[src/rtl/uart_rx_ovs_if.sv]
// Result bundle of the oversampling UART receiver: received word, completion
// pulse, error flags and busy status.
interface uart_rx_ovs_if #(
  parameter int DATA_W = 8
);
  logic [DATA_W-1:0] data;
  logic              rx_done;
  logic              parity_err;
  logic              frame_err;
  logic              busy;

  modport master (
    output data,
    output rx_done,
    output parity_err,
    output frame_err,
    output busy
  );

  modport slave (
    input data,
    input rx_done,
    input parity_err,
    input frame_err,
    input busy
  );
endinterface

[src/rtl/uart_rx_ovs.sv]
// 16x oversampling UART receiver with 5-sample majority vote per bit,
// optional parity, 1 or 2 checked stop bits and a per-frame latched baud rate.
module uart_rx_ovs #(
  parameter int CLK_FREQ_HZ = 50000000,
  parameter int DATA_W      = 8,
  parameter int PARITY      = 0,
  parameter int STOP_BITS   = 1
) (
  input  logic          sysclk,
  input  logic          rst,
  input  logic [2:0]    baud_set,
  input  logic          uart_rx,
  uart_rx_ovs_if.master rx_if
);

  localparam int DIV_4800   = CLK_FREQ_HZ / (4800 * 16);
  localparam int DIV_9600   = CLK_FREQ_HZ / (9600 * 16);
  localparam int DIV_19200  = CLK_FREQ_HZ / (19200 * 16);
  localparam int DIV_38400  = CLK_FREQ_HZ / (38400 * 16);
  localparam int DIV_57600  = CLK_FREQ_HZ / (57600 * 16);
  localparam int DIV_115200 = CLK_FREQ_HZ / (115200 * 16);
  localparam int CNT_W      = $clog2(DIV_4800 + 1);

  localparam logic [2:0] ST_IDLE  = 3'd0;
  localparam logic [2:0] ST_START = 3'd1;
  localparam logic [2:0] ST_DATA  = 3'd2;
  localparam logic [2:0] ST_PAR   = 3'd3;
  localparam logic [2:0] ST_STOP  = 3'd4;

  // Terminal count (divisor - 1) of the 16x tick counter for a baud select.
  function automatic logic [CNT_W-1:0] div_term(input logic [2:0] sel);
    case (sel)
      3'd0:    div_term = CNT_W'(DIV_4800 - 1);
      3'd1:    div_term = CNT_W'(DIV_9600 - 1);
      3'd2:    div_term = CNT_W'(DIV_19200 - 1);
      3'd3:    div_term = CNT_W'(DIV_38400 - 1);
      3'd4:    div_term = CNT_W'(DIV_57600 - 1);
      default: div_term = CNT_W'(DIV_115200 - 1);
    endcase
  endfunction

  // Parity check: odd mode wants XOR(data, p)=1, even mode wants 0.
  function automatic logic parity_fail(input logic [DATA_W-1:0] d, input logic p);
    if (PARITY == 1) begin
      parity_fail = ~(^d ^ p);
    end else if (PARITY == 2) begin
      parity_fail = ^d ^ p;
    end else begin
      parity_fail = 1'b0;
    end
  endfunction

  logic              sync1_r, rx_s, rx_q;
  logic [2:0]        state_r, state_nxt_s;
  logic [CNT_W-1:0]  cnt_r, term_r;
  logic [3:0]        tidx_r, bit_r;
  logic [2:0]        ones_r;
  logic [DATA_W-1:0] shift_r, data_r;
  logic              perr_acc_r, ferr_acc_r;
  logic              rx_done_r, perr_r, ferr_r, busy_r;

  logic start_edge_s, tick_s, samp_s, decide_s, vote_s, last_data_s, last_stop_s;

  // Two-flop synchroniser plus one-cycle-delayed copy for falling-edge detection.
  always_ff @(posedge sysclk or posedge rst) begin
    if (rst) begin
      sync1_r <= 1'b1;
      rx_s    <= 1'b1;
      rx_q    <= 1'b1;
    end else begin
      sync1_r <= uart_rx;
      rx_s    <= sync1_r;
      rx_q    <= rx_s;
    end
  end

  // A line held low since IDLE entry has rx_q=0, so no start edge is seen until it rises again.
  assign start_edge_s = (state_r == ST_IDLE) && rx_q && !rx_s;
  assign tick_s       = (state_r != ST_IDLE) && (cnt_r == term_r);
  assign samp_s       = tick_s && (tidx_r >= 4'd6) && (tidx_r <= 4'd10);
  assign decide_s     = tick_s && (tidx_r == 4'd10);
  assign vote_s       = (ones_r + {2'b00, rx_s}) >= 3'd3;
  assign last_data_s  = (bit_r == 4'(DATA_W - 1));
  assign last_stop_s  = (bit_r == 4'(STOP_BITS - 1));

  // Next-state logic; every bit decision is taken at tick index 10.
  always_comb begin
    state_nxt_s = state_r;
    case (state_r)
      ST_IDLE: begin
        if (start_edge_s) state_nxt_s = ST_START;
        else              state_nxt_s = ST_IDLE;
      end
      ST_START: begin
        if (decide_s) state_nxt_s = vote_s ? ST_IDLE : ST_DATA;
        else          state_nxt_s = ST_START;
      end
      ST_DATA: begin
        if (decide_s && last_data_s) state_nxt_s = (PARITY != 0) ? ST_PAR : ST_STOP;
        else                         state_nxt_s = ST_DATA;
      end
      ST_PAR: begin
        if (decide_s) state_nxt_s = ST_STOP;
        else          state_nxt_s = ST_PAR;
      end
      ST_STOP: begin
        if (decide_s && last_stop_s) state_nxt_s = ST_IDLE;
        else                         state_nxt_s = ST_STOP;
      end
      default: state_nxt_s = ST_IDLE;
    endcase
  end

  // State register and registered busy flag.
  always_ff @(posedge sysclk or posedge rst) begin
    if (rst) begin
      state_r <= ST_IDLE;
      busy_r  <= 1'b0;
    end else begin
      state_r <= state_nxt_s;
      busy_r  <= (state_nxt_s != ST_IDLE);
    end
  end

  // Tick generation, free-running tick index and majority-vote accumulator.
  always_ff @(posedge sysclk or posedge rst) begin
    if (rst) begin
      cnt_r  <= '0;
      term_r <= '0;
      tidx_r <= 4'd0;
      ones_r <= 3'd0;
    end else if (start_edge_s) begin
      cnt_r  <= '0;
      term_r <= div_term(baud_set);
      tidx_r <= 4'd0;
      ones_r <= 3'd0;
    end else if (state_r != ST_IDLE) begin
      if (tick_s) begin
        cnt_r  <= '0;
        tidx_r <= tidx_r + 4'd1;
      end else begin
        cnt_r  <= cnt_r + CNT_W'(1);
      end
      if (decide_s)    ones_r <= 3'd0;
      else if (samp_s) ones_r <= ones_r + {2'b00, rx_s};
    end else begin
      cnt_r  <= '0;
      tidx_r <= 4'd0;
      ones_r <= 3'd0;
    end
  end

  // Frame datapath; results are published only at the final stop-bit decision.
  always_ff @(posedge sysclk or posedge rst) begin
    if (rst) begin
      bit_r      <= 4'd0;
      shift_r    <= '0;
      perr_acc_r <= 1'b0;
      ferr_acc_r <= 1'b0;
      data_r     <= '0;
      perr_r     <= 1'b0;
      ferr_r     <= 1'b0;
      rx_done_r  <= 1'b0;
    end else begin
      rx_done_r <= 1'b0;
      if (decide_s) begin
        case (state_r)
          ST_START: begin
            bit_r      <= 4'd0;
            perr_acc_r <= 1'b0;
            ferr_acc_r <= 1'b0;
          end
          ST_DATA: begin
            shift_r <= {vote_s, shift_r[DATA_W-1:1]};
            bit_r   <= last_data_s ? 4'd0 : bit_r + 4'd1;
          end
          ST_PAR: perr_acc_r <= parity_fail(shift_r, vote_s);
          ST_STOP: begin
            if (last_stop_s) begin
              data_r    <= shift_r;
              perr_r    <= perr_acc_r;
              ferr_r    <= ferr_acc_r | ~vote_s;
              rx_done_r <= 1'b1;
            end else begin
              ferr_acc_r <= ferr_acc_r | ~vote_s;
              bit_r      <= bit_r + 4'd1;
            end
          end
          default: bit_r <= 4'd0;
        endcase
      end
    end
  end

  assign rx_if.data       = data_r;
  assign rx_if.rx_done    = rx_done_r;
  assign rx_if.parity_err = perr_r;
  assign rx_if.frame_err  = ferr_r;
  assign rx_if.busy       = busy_r;

endmodule

[src/flat_wrapper.sv]
// flat-port wrapper written by rule: the top's interface ports become plain ports
module uart_rx_ovs_flat 
#(
  parameter int CLK_FREQ_HZ = 50000000,
  parameter int DATA_W      = 8,
  parameter int PARITY      = 0,
  parameter int STOP_BITS   = 1
)
  (sysclk, rst, baud_set, uart_rx, rx_if_data, rx_if_rx_done, rx_if_parity_err, rx_if_frame_err, rx_if_busy);
  uart_rx_ovs_if #(.DATA_W(DATA_W)) rx_if_i ();
  input  logic sysclk;
  input  logic rst;
  input  logic [2:0] baud_set;
  input  logic uart_rx;
  output wire logic [$bits(rx_if_i.data)-1:0] rx_if_data;
  output wire logic [$bits(rx_if_i.rx_done)-1:0] rx_if_rx_done;
  output wire logic [$bits(rx_if_i.parity_err)-1:0] rx_if_parity_err;
  output wire logic [$bits(rx_if_i.frame_err)-1:0] rx_if_frame_err;
  output wire logic [$bits(rx_if_i.busy)-1:0] rx_if_busy;
  assign rx_if_data = rx_if_i.data;
  assign rx_if_rx_done = rx_if_i.rx_done;
  assign rx_if_parity_err = rx_if_i.parity_err;
  assign rx_if_frame_err = rx_if_i.frame_err;
  assign rx_if_busy = rx_if_i.busy;
  uart_rx_ovs #(.CLK_FREQ_HZ(CLK_FREQ_HZ), .DATA_W(DATA_W), .PARITY(PARITY), .STOP_BITS(STOP_BITS)) u_core (.sysclk(sysclk), .rst(rst), .baud_set(baud_set), .uart_rx(uart_rx), .rx_if(rx_if_i));
endmodule
[config.mk]
export PLATFORM = asap7
export DESIGN_NAME = uart_rx_ovs_flat
export DESIGN_NICKNAME = d
export VERILOG_FILES = /design/src/rtl/uart_rx_ovs_if.sv /design/src/rtl/uart_rx_ovs.sv /design/src/flat_wrapper.sv
export SDC_FILE = /design/constraint.sdc
export NUM_CORES = 1
export LEC_CHECK = 0
export BUFFER_PORTS_ARGS = -buffer_cell BUFx4_ASAP7_75t_R
export CAP_MARGIN = 20
export CORE_ASPECT_RATIO = 1.1
export CORE_UTILIZATION = 55
export CORNER = BC
export CTS_CLUSTER_SIZE = 8
export DETAILED_ROUTE_END_ITERATION = 16
export GPL_TIMING_DRIVEN = 0
export PLACE_DENSITY_LB_ADDON = 0.1
export SKIP_LAST_GASP = 1
export SLEW_MARGIN = 25
export SYNTH_ARGS = -nofsm -noshare
export SYNTH_HDL_FRONTEND = slang
export SYNTH_SLANG_ARGS = --single-unit
[constraint.sdc]
# times in ps, capacitances in fF
create_clock -name sysclk -period 205 [get_ports sysclk]
set_input_delay 41 -clock sysclk [delete_from_list [all_inputs] [get_ports sysclk]]
set_output_delay 41 -clock sysclk [all_outputs]
set_load 2 [all_outputs]
# Word level (Yosys, flattened, before mapping)
# Index checks and enable logic that the tools add are counted.
# word_totals
regBits	57
in_bits	6
output_inout_bits	12
wordCells	84
# classes
addsub	4
n_lt_le_gt_ge	3
eq_ne	14
muxes	26
bitwise	3
n_reduce_logical	19
# ops
operator	count
10-bit one-hot mux with 5 select lines	1
10-bit 2-to-1 mux	3
3-bit 2-to-1 mux	8
4-bit 2-to-1 mux	5
3-bit one-hot mux with 5 select lines	1
3-bit by 2-bit == test with 1-bit output (second input constant)	4
4-bit one-hot mux with 3 select lines	1
10-bit by 1-bit adder with 10-bit output (second input constant)	1
10-bit == test	1
3-bit AND reduction	3
4-bit by 1-bit adder with 4-bit output (second input constant)	2
1-bit logical AND	8
3-bit by 1-bit == test with 1-bit output (second input constant)	2
3-bit == test (second input constant)	2
3-bit zero test	2
3-bit nonzero test	2
1-bit 2-to-1 mux	5
4-bit by 3-bit == test with 1-bit output (second input constant)	1
4-bit == test (second input constant)	1
4-bit by 3-bit greater-or-equal comparator with 1-bit output (second input constant)	1
4-bit less-or-equal comparator (second input constant)	1
4-bit zero test	1
4-bit by 1-bit inequality test with 1-bit output (second input constant)	1
3-bit by 1-bit adder with 3-bit output	1
10 further kinds	11

# Depth between registers and ports, before layout
# Gate-level depths: netlist (run 1).
# depth
ltp_word	8
depth_mapped	7
mapped_depth_nobuf	5

# Least setup slack after synthesis (run 1)
# No wires, ideal clock.
# synth_path
path_type	reg2reg
start	register u_core.state_r[2]
end	register u_core.busy_r, in the netlist u_core.rx_if.busy
setup_ps	6.3
arrival_time_ps	217.8
required_ps	198.7
path_slack_ps	-19.1
path_stages_with_launch	8
path_buffers	2
period_less_slack_ps	224.1
cell_sequence	DFFASRHQNx1 BUFx6f AND3x2 OR5x1 OR4x1 BUFx6f OA211x2 OR5x1
# synth_between
elab_chain_len	7
word_cells_on_any_way	19
cone_classes	4 x eq/ne; 6 x mux; 9 x reduce/logical
# synth_rtl
element	line_no	source
start: declaration	uart_rx_ovs.sv:54	logic [2:0] state_r, state_nxt_s;
start signal: assignment	uart_rx_ovs.sv:120	state_r <= state_nxt_s;
3-bit nonzero test	uart_rx_ovs.sv:79	assign tick_s = (state_r != ST_IDLE) && (cnt_r == term_r);
1-bit logical AND	uart_rx_ovs.sv:79	
1-bit logical AND	uart_rx_ovs.sv:81	assign decide_s = tick_s && (tidx_r == 4'd10);
1-bit logical AND (on tied branches)	uart_rx_ovs.sv:99, uart_rx_ovs.sv:107	
3-bit 2-to-1 mux (on tied branches)	uart_rx_ovs.sv:99, uart_rx_ovs.sv:107	
3-bit one-hot mux with 5 select lines (*)	uart_rx_ovs.sv:89	case (state_r)
3-bit nonzero test (*)	uart_rx_ovs.sv:121	busy_r <= (state_nxt_s != ST_IDLE);
end signal: assignment	uart_rx_ovs.sv:121	
end: declaration	uart_rx_ovs.sv:60	logic rx_done_r, perr_r, ferr_r, busy_r;
# Every way passes the cells marked *; elsewhere a longest branch is shown, timed or not.
# A chain may end at the register's enable or synchronous reset.

# Final worst setup path (run 1)
# layout_path
start	register u_core.cnt_r[0]
end	register u_core.shift_r[3]
# layout_between
elab_chain_len	4
# layout_rtl
element	line_no	source
start: declaration	uart_rx_ovs.sv:55	logic [CNT_W-1:0] cnt_r, term_r;
start signal: assignment	uart_rx_ovs.sv:142	cnt_r <= cnt_r + CNT_W'(1);
10-bit == test	uart_rx_ovs.sv:79	
1-bit logical AND	uart_rx_ovs.sv:79	
1-bit logical AND	uart_rx_ovs.sv:81	
2-bit AND reduction (no source line)	-	
end signal: assignment	uart_rx_ovs.sv:174	shift_r <= {vote_s, shift_r[DATA_W-1:1]};
end: declaration	uart_rx_ovs.sv:58	logic [DATA_W-1:0] shift_r, data_r;
# Every way passes these cells.

==> flow_summary.yaml, run 1 <==
outcome:
  run_status: "finished with violations"
  violations: "negative setup slack"
min_path:
  hp-class: "in -> async"
route:
  wl_m4_um: 69
  dr_wl_m3_um: 438
  routed_wl_um: 791
  drtAntennaViolNets: 0
  viasPerCell: 6.55
  detail_route.wirelength.m2_um: 272
  wl_per_cell_um: 1.65
  first_iter_violations: 59
  topRoutingLayerUsed: "M5"
  first_pass_iters: 3
  vias: 3138
  route.detailed.drc: 0
global_route:
  grt_max_degree: 22
  grt_pass1_vias: 2730
  grt_usage_pct: 8.12
  grt_first_pass_wirelength_um: 1260
  grt-ovfl-total: 0
sta:
  setup_viol: 32
  fmax_mhz: 4530
  final.setup_skew_ps: 6.32
  hold_violations: 0
  timing.final.crit_share_pct: 108
  rsz0062_at_grt: "true"
  fin_ws_ps: -15.7
  final-max-slew-violation-count: 0
  tightestPinTransition_ps: 57.7
  relSlewSlack_pct: 82.0
  post-route-min-period_ps: 221
cells_and_area:
  final_cell_area_sq_um: 56.9
  syn2layout_area_growth_pct: 29.0
  mostFrequentLayoutCells: "DFFASRHQNx1 (55), TIEHIx1 (55), BUFx3 (38), INVx1 (29), AOI21x1 (21)"
  n_fill_cell: 412
  antennaDiodeCount: 0
  fin_nets: 416
  drive_gt1_share_pct: 37.2
power:
  peakVddDrop_v: 0.00497
  power_mw: 0.913
  p_per_area_nw_per_um2: 16100
  power_leakage_nw: 34.3
run:
  cap_viol_max_count: 0
place:
  io_buffers: 14
  dpl_cell_area_sq_um: 51.4
  hpwl_um: 540
  routabilityCongestion: 0.574
clock_network:
  clkSlewWorstSetupHoldPaths_ps: 41
  cts_inserted_buffers: 5
  root_buffer: "BUFx2"
  htreeDepth: 2
  cts_tree: "done"
  clock_latency_ps: 46
  cts_buffer_depth: 2
  clock_sinks: 55
yosys:
  yosysSeqAreaShare_pct: 47.3
  synth_area_sq_um: 44.1
  yosys_warnings: 1
  synth_cells: 294
  avgSynthCellArea_sq_um: 0.150
  ys_ff_latch: 55
  yosysUniqueCellTypes: 36
die:
  io_pins: 18
  fp.coreArea_sq_um: 77.8
  fp.dieArea_sq_um: 120
  die_w_um: 10.5
  die_h_um: 11.4
  rows: 34
  start_util_pct: 56.6
worst_setup_path:
  arrival_ps: 251
  crit_path_max_fanout: 5
  cp-end-kind: "register"
  cp.required_ps: 236
  start_kind: "register"
  worstSetupPathType: "reg -> reg"
-- per-stage QoR --
step                instances  setup slack, ps  setup TNS (ps)  utilization (%)  hold slack (ps)
floorplan                 348            -13.1           -42.5                -             30.8
global placement          430            -35.6            -371             65.4             31.3
detailed placement        432            -23.3            -305             66.1             31.6
CTS                       464            -12.0            -171             69.9             4.87
global route              479            -21.6            -496             73.1             2.82
finish                    479            -15.7            -291             73.1             4.18
-- registers in the layout (all words and copies together), names as in the netlist, 3 cells and up --
register,flops
u_core.cnt_r,10
u_core.rx_if.data,8
u_core.shift_r,8
u_core.term_r,8
u_core.bit_r,4
u_core.tidx_r,4
u_core.ones_r,3
u_core.state_r,3
-- per-layer routing --
layer / GRT usage [%] / vias to the layer above
M7: 0 / -
M3: 17.9 / 160
M5: 1.81 / 0
M1: - / 1181
M2: 17.5 / 1782
M6: 0 / 0
M4: 2.10 / 15
-- where the power goes --
group	total (mW)	internal [mW]	switching (mW)
Clock	0.188	0.0465	0.141
Sequential	0.371	0.328	0.0423
Combinational	0.355	0.197	0.158
-- cell type report --
cell class	instances	area (sq um)	share of cell area, %
tie	56	2.45	4.31
buffer	16	1.62	2.85
timing repair buffer	56	5.74	10.1
clock buffer	5	0.365	0.641
multi-input combinational	189	22.2	39.0
tap	68	1.98	3.49
sequential	55	20.8	36.7
clock inverter	3	0.277	0.487
inverter	31	1.39	2.44
-- synthesized netlist by cell type --
library cell   n  area (sq um)
AO33x2         1         0.146
AOI22x1        1         0.146
OA22x2         1         0.146
AND3x2         1         0.102
INVx1         31          1.36
OAI21x1       11          1.28
AND4x1         5         0.510
BUFx3          1        0.0875
OA31x2         2         0.437
DFFASRHQNx1   55          20.8
AO221x1        2         0.292
OA21x2         7         0.714
OAI22x1        2         0.292
TIEHIx1        1        0.0437
AO31x2         1         0.233
AOI21x1       21          2.45
OR3x1         20          1.75
OA211x2        4         0.467
TIELOx1        1        0.0437
NOR3x1         1         0.160
NAND3x1        5         0.802
AND3x1        21          1.84
BUFx6f         2         0.292
OR2x2          7         0.612
AND5x1         2         0.233
AOI221x1       2         0.408
AND2x2        26          2.27
XNOR2x2        5         0.802
NAND2x1       13          1.14
OR4x1          4         0.408
BUFx4f         1         0.117
AO21x1         9         0.787
BUFx2         14          1.02
XOR2x2         6         0.962
NOR2x1         2         0.175
OR5x1          6         0.700
-- cells by family after synthesis --
family	after synthesis	share of synthesized area, %
other	2	0.198
DFF	55	47.3
buffers and inverters	49	6.52
xor gates and xnor gates	11	4.00
AOI/OAI and AO/OA	64	17.7
and+or+nand+nor	113	24.3
-- worst max-delay path, stage by stage (launching register included) --
cell and delay (ps):
DFFASRHQNx1 45, BUFx3 18, OR3x1 24, AO221x1 28, BUFx3 16, OR5x1 31
BUFx6f 19, AND2x4 14, AOI21x1 9
-- final timing paths --
kind,startpoint,to,slack (ps),cells past startpoint
worst max-delay path,u_core.cnt_r[0],u_core.shift_r[3],-16,8
worst min-delay path,rst,u_core.shift_r[2],4,2
worst max register to register,u_core.cnt_r[0],u_core.shift_r[3],-16,8
worst min register to register,u_core.sync1_r,u_core.rx_s,32,1
max in group asynchronous,rst,u_core.rx_q,140,3
min in group sysclk,uart_rx,u_core.sync1_r,6,2
-- repair_timing --
action,4_1_cts,5_1_grt
hold endpoints to repair,1,0
pin swaps,15,13
hold buffers,1,0
setup buffers,22,14
cloned,1,3
gates resized for setup,9,18
endpoints found under the setup margin,30,45
Note: power is estimated with default switching activity, not from simulation.
==> run 2, diff against run 1 <==
Clock period 205 ps to 200 ps, I/O delays scaled along.
==> run 2 against run 1 <==
The flow still finishes with violations (negative setup slack). Count of clock-buffer cells in the layout did not move. Critical endpoint is now u_core.rx_if.busy. Routed wire length decreased by 3.7%. Clock skew shrank 0.26 ps.
==> flow_summary.yaml, run 2 (same netlist as run 1, synthesis figures left out) <==
sta:
  timing.final.crit_share_pct: 112
  setup_viol: 33
  rsz0062_at_grt: "true"
  final-max-slew-violation-count: 0
  post-route-min-period_ps: 224
  hold_ws_ps: 4.56
  fin_ws_ps: -24.4
  tightestPinTransition_ps: 83.9
  final.setup_skew_ps: 6.05
  relSlewSlack_pct: 73.8
  fmax_mhz: 4460
  hold_violations: 0
power:
  power_mw: 0.894
  p_per_area_nw_per_um2: 16000
  peakVddDrop_v: 0.00522
  power_leakage_nw: 33.3
route:
  detail_route.wirelength.m2_um: 284
  vias: 3059
  dr_wl_m3_um: 418
  wl_per_cell_um: 1.62
  routed_wl_um: 762
  route.detailed.drc: 0
  viasPerCell: 6.51
  first_iter_violations: 121
  wl_m4_um: 50
  first_pass_iters: 3
  drtAntennaViolNets: 0
worst_setup_path:
  r2r-end: "u_core.rx_if.busy"
  cp.required_ps: 243
  start_kind: "register"
  slowest_stage: "DFFASRHQNx1"
  critPathMaxStageDelay_ps: 61
  arrival_ps: 267
  worstSetupPathType: "reg -> reg"
  r2r_slack_ps: -24
  path_buf_inv: 1
  cp-end-kind: "register"
  crit_path_max_fanout: 8
  path_cells: "OR3x1 > AO221x1 > OR4x1 > BUFx6f > OA211x2 > OR5x1"
  r2r_cells: 6
  reg2reg_from: "u_core.cnt_r[3]"
  critPathTopFamily: "simple AND/OR/NAND/NOR gates"
die:
  fp.dieArea_sq_um: 120
  fp.coreArea_sq_um: 77.8
  start_util_pct: 56.6
  die_h_um: 11.4
  rows: 34
  die_w_um: 10.5
  io_pins: 18
global_route:
  grt_first_pass_wirelength_um: 1260
  grt_max_degree: 32
  grt_pass1_vias: 2683
  grt-ovfl-total: 0
  grt_usage_pct: 8.13
place:
  routabilityCongestion: 0.566
  io_buffers: 14
  hpwl_um: 519
clock_network:
  clock_latency_ps: 46
  root_buffer: "BUFx2"
  cts_inserted_buffers: 5
  clock_sinks: 55
  cts_tree: "done"
  htreeDepth: 2
  clkSlewWorstSetupHoldPaths_ps: 40
  cts_buffer_depth: 2
run:
  cap_viol_max_count: 0
cells_and_area:
  antennaDiodeCount: 0
  n_fill_cell: 414
  mostFrequentLayoutCells: "DFFASRHQNx1 (55), TIEHIx1 (55), INVx1 (30), BUFx3 (27), AOI21x1 (21)"
  syn2layout_area_growth_pct: 26.6
  fin_nets: 407
  drive_gt1_share_pct: 35.1
  largest_reg_flops: 10
  regMostFlops: "u_core.cnt_r"
outcome:
  violations: "negative setup slack"
  run_status: "finished with violations"
min_path:
  min_from: "uart_rx"
  holdPathEnd: "u_core.sync1_r"
  hold_depth: 2
  hp-class: "in -> reg"
run 2: layout make-up:
type	count	area, sq um	share of cell area [%]
well taps	68	1.98	3.55
flip-flops and latches	55	20.8	37.4
repair buffers	47	4.97	8.91
inverters	31	1.37	2.46
plain buffers	16	1.66	2.98
clock buffers	5	0.365	0.653
multi-input cells	189	21.8	39.2
clock inverters	3	0.292	0.523
tie cells	56	2.45	4.39
run 2: worst max path at each step:
| stage | cells after the start | from | endpoint | slack, ps |
|---|---|---|---|---|
| 5_1_grt | 6 | u_core.cnt_r[3] | u_core.rx_if.busy | -27 |
| 6_report | 6 | u_core.cnt_r[3] | u_core.rx_if.busy | -24 |
| 3_5_place_dp | 7 | u_core.state_r[1] | u_core.rx_if.busy | -29 |
| 3_3_place_gp | 2 | rst | u_core.rx_s | -39 |
| 4_1_cts | 6 | u_core.cnt_r[3] | u_core.rx_if.busy | -22 |
| 2_1_floorplan | 7 | u_core.state_r[0] | u_core.rx_if.busy | -18 |
run 2: what timing repair did:
action / CTS / global route
hold endpoints to repair: 1 / 0
pin swaps: 15 / 10
gates cloned: 3 / 0
hold buffers: 1 / 0
setup buffers: 18 / 11
setup endpoints to repair: 38 / 43
gates resized for setup: 20 / 8
run 2: per-stage QoR:
step / cells / worst slack (ps) / setup TNS, ps / area, sq um / utilization, %
floorplan: 348 / -18.1 / -150 / 47.6 / -
global placement: 430 / -38.9 / -506 / 51.0 / 65.5
detailed placement: 431 / -28.5 / -429 / 51.3 / 65.9
CTS: 460 / -21.7 / -384 / 54.7 / 70.3
global route: 470 / -27.3 / -548 / 55.8 / 71.7
finish: 470 / -24.4 / -405 / 55.8 / 71.7
run 2: power by group:
group | internal (mW) | switching (mW) | leakage (nW)
Sequential | 0.337 | 0.0464 | 5.78
Combinational | 0.171 | 0.145 | 27.1
Clock | 0.0484 | 0.147 | 0.446
run 2: per-layer routing:
layer | global-route usage, % | share of wire, %
M6 | 0 | 0
M4 | 2.03 | 6.6
M5 | 1.37 | 1.2
M7 | 0 | 0
M2 | 18.2 | 37
M3 | 17.8 | 55
==> run 3, diff against run 2 <==
Settings changed: CORE_UTILIZATION 55 to 57, CTS_BUF_LIST from default to BUFx2_ASAP7_75t_R.
==> run 3 against run 2 <==
The flow still finishes with violations (negative setup slack). Cell count rose by 1.7%. Worst hold slack better by 2.4 ps. Non-clock buffer count is 11 higher. Combinational power rose by 16%. Via count is 1.7% higher.
==> flow_summary.yaml, run 3 (same netlist as run 1, synthesis figures left out) <==
place:
  hpwl_um: 537
  io_buffers: 14
  place_ws_ps: -29.3
  routabilityCongestion: 0.584
worst_setup_path:
  start_kind: "register"
  r2r-end: "u_core.rx_if.busy"
  reg2reg_from: "u_core.cnt_r[1]"
  crit_path_end: "u_core.rx_if.busy"
  crit_path_max_fanout: 8
  worstSetupPathType: "reg -> reg"
  cp-end-kind: "register"
  r2r_cells: 7
  arrival_ps: 260
  r2r_slack_ps: -19
  critPathLaunch: "u_core.cnt_r[1]"
  cp.required_ps: 241
power:
  power_mw: 0.930
  power_leakage_nw: 34.2
  power_frac_comb_pct: 39.3
  cellInternalPower_mw: 0.580
  p_switching_mw: 0.349
  peakVddDrop_v: 0.00647
  p_per_area_nw_per_um2: 16500
  p_clk_share_pct: 20.3
  switching_share_pct: 37.6
  seqPwrFrac_pct: 40.4
cells_and_area:
  regMostFlops: "u_core.cnt_r"
  syn2layout_area_growth_pct: 27.8
  drive_gt1_share_pct: 36.7
  fin_nets: 417
  n_fill_cell: 371
  antennaDiodeCount: 0
  mostFrequentLayoutCells: "DFFASRHQNx1 (55), TIEHIx1 (55), BUFx3 (43), INVx1 (30), AOI21x1 (21)"
  largest_reg_flops: 10
clock_network:
  htreeDepth: 2
  clock_sinks: 55
  clkSlewWorstSetupHoldPaths_ps: 39
  cts_inserted_buffers: 5
  cts_buffer_depth: 2
  cts_tree: "done"
  clock_latency_ps: 45
  root_buffer: "BUFx2"
sta:
  final.setup_skew_ps: 6.03
  fin_ws_ps: -19.0
  hold_violations: 0
  rsz0062_at_grt: "true"
  fmax_mhz: 4570
  fin_tns_setup_ps: -426
  final-max-slew-violation-count: 0
  post-route-min-period_ps: 219
  relSlewSlack_pct: 74.5
  setup_viol: 35
  timing.final.crit_share_pct: 109
  tightestPinTransition_ps: 81.5
route:
  routed_wl_um: 781
  first_pass_iters: 4
  first_iter_violations: 53
  wl_per_cell_um: 1.63
  vias: 3110
  drtAntennaViolNets: 0
  route.detailed.drc: 0
  viasPerCell: 6.51
global_route:
  grt_max_degree: 33
  grt_pass1_vias: 2858
  grt-ovfl-total: 0
  grt_usage_pct: 8.46
  grt_first_pass_wirelength_um: 1290
die:
  fp.coreArea_sq_um: 74.1
  start_util_pct: 59.5
  die_h_um: 11.2
  die_w_um: 10.4
  fp.dieArea_sq_um: 117
  io_pins: 18
  rows: 33
min_path:
  hp-class: "in -> reg"
  min_from: "uart_rx"
outcome:
  violations: "negative setup slack"
  run_status: "finished with violations"
run:
  cap_viol_max_count: 0
-- run 3: cell count changes in the layout (fill, tap and decap cells not counted), sizes merged --
cell / delta
BUF: +11
OR3: -1
-- run 3: worst min path at each step --
stage,slack [ps],depth (start not counted),to
global route,3,2,u_core.sync1_r
CTS,6,2,u_core.sync1_r
detailed placement,33,1,u_core.rx_s
finish,7,2,u_core.sync1_r
global placement,31,1,u_core.rx_s
floorplan,30,0,u_core.sync1_r
-- run 3: cell type report --
type                            count  area, sq um  area share (%)
Timing Repair Buffer               60         5.96            10.6
Tie cell                           56         2.45            4.35
Buffer                             14         1.39            2.46
Multi-Input combinational cell    188         21.7            38.6
Clock buffer                        5        0.365           0.647
Sequential cell                    55         20.8            37.0
Inverter                           31         1.37            2.43
Clock inverter                      3        0.277           0.492
Tap cell                           66         1.92            3.42
-- run 3: per-stage QoR --
step	instances	instance area (sq um)	hold slack (ps)	util, %
floorplan	348	47.6	30.0	-
global placement	428	50.9	31.2	68.7
detailed placement	429	51.2	32.7	69.2
CTS	471	55.4	5.82	74.7
global route	478	56.3	3.11	76.0
finish	478	56.3	7.00	76.0
-- run 3: power groups by stage --
| stage | clock [mW] | sequential [mW] | combinational, mW |
|---|---|---|---|
| after global placement | 0 | 0.391 | 0.250 |
| final | 0.189 | 0.376 | 0.365 |
| after CTS | 0.191 | 0.376 | 0.352 |
| after global routing | 0.199 | 0.379 | 0.377 |
| after detailed placement | 0 | 0.391 | 0.257 |
| after floorplan | 0 | 0.386 | 0.230 |
-- run 3: timing repair --
action	in CTS	in global routing
endpoints found under the hold margin	1	0
setup endpoints to repair	35	44
setup buffers	31	11
hold buffers	1	0
gates resized for setup	15	8
pin swaps	20	11
gates cloned	2	0
-- run 3: metal layers --
metal  part of all wire [%]  routed length, um  GRT usage (%)  vias up
M7                        0                  0              0        -
M2                       35                277           17.9     1773
M4                      7.0                 55           1.92       11
M3                       56                436           19.2      143
M1                        -                  -              -     1183
M6                        0                  0              0        0
M5                      1.4                 11           1.79        0
-- run 3: critical path: stages (launching register included) --
cell         delay (ps)
DFFASRHQNx1          45
BUFx3                18
OR3x1                22
AO221x1              29
OR4x1                30
BUFx6f               16
OA211x2              25
OR5x1                29
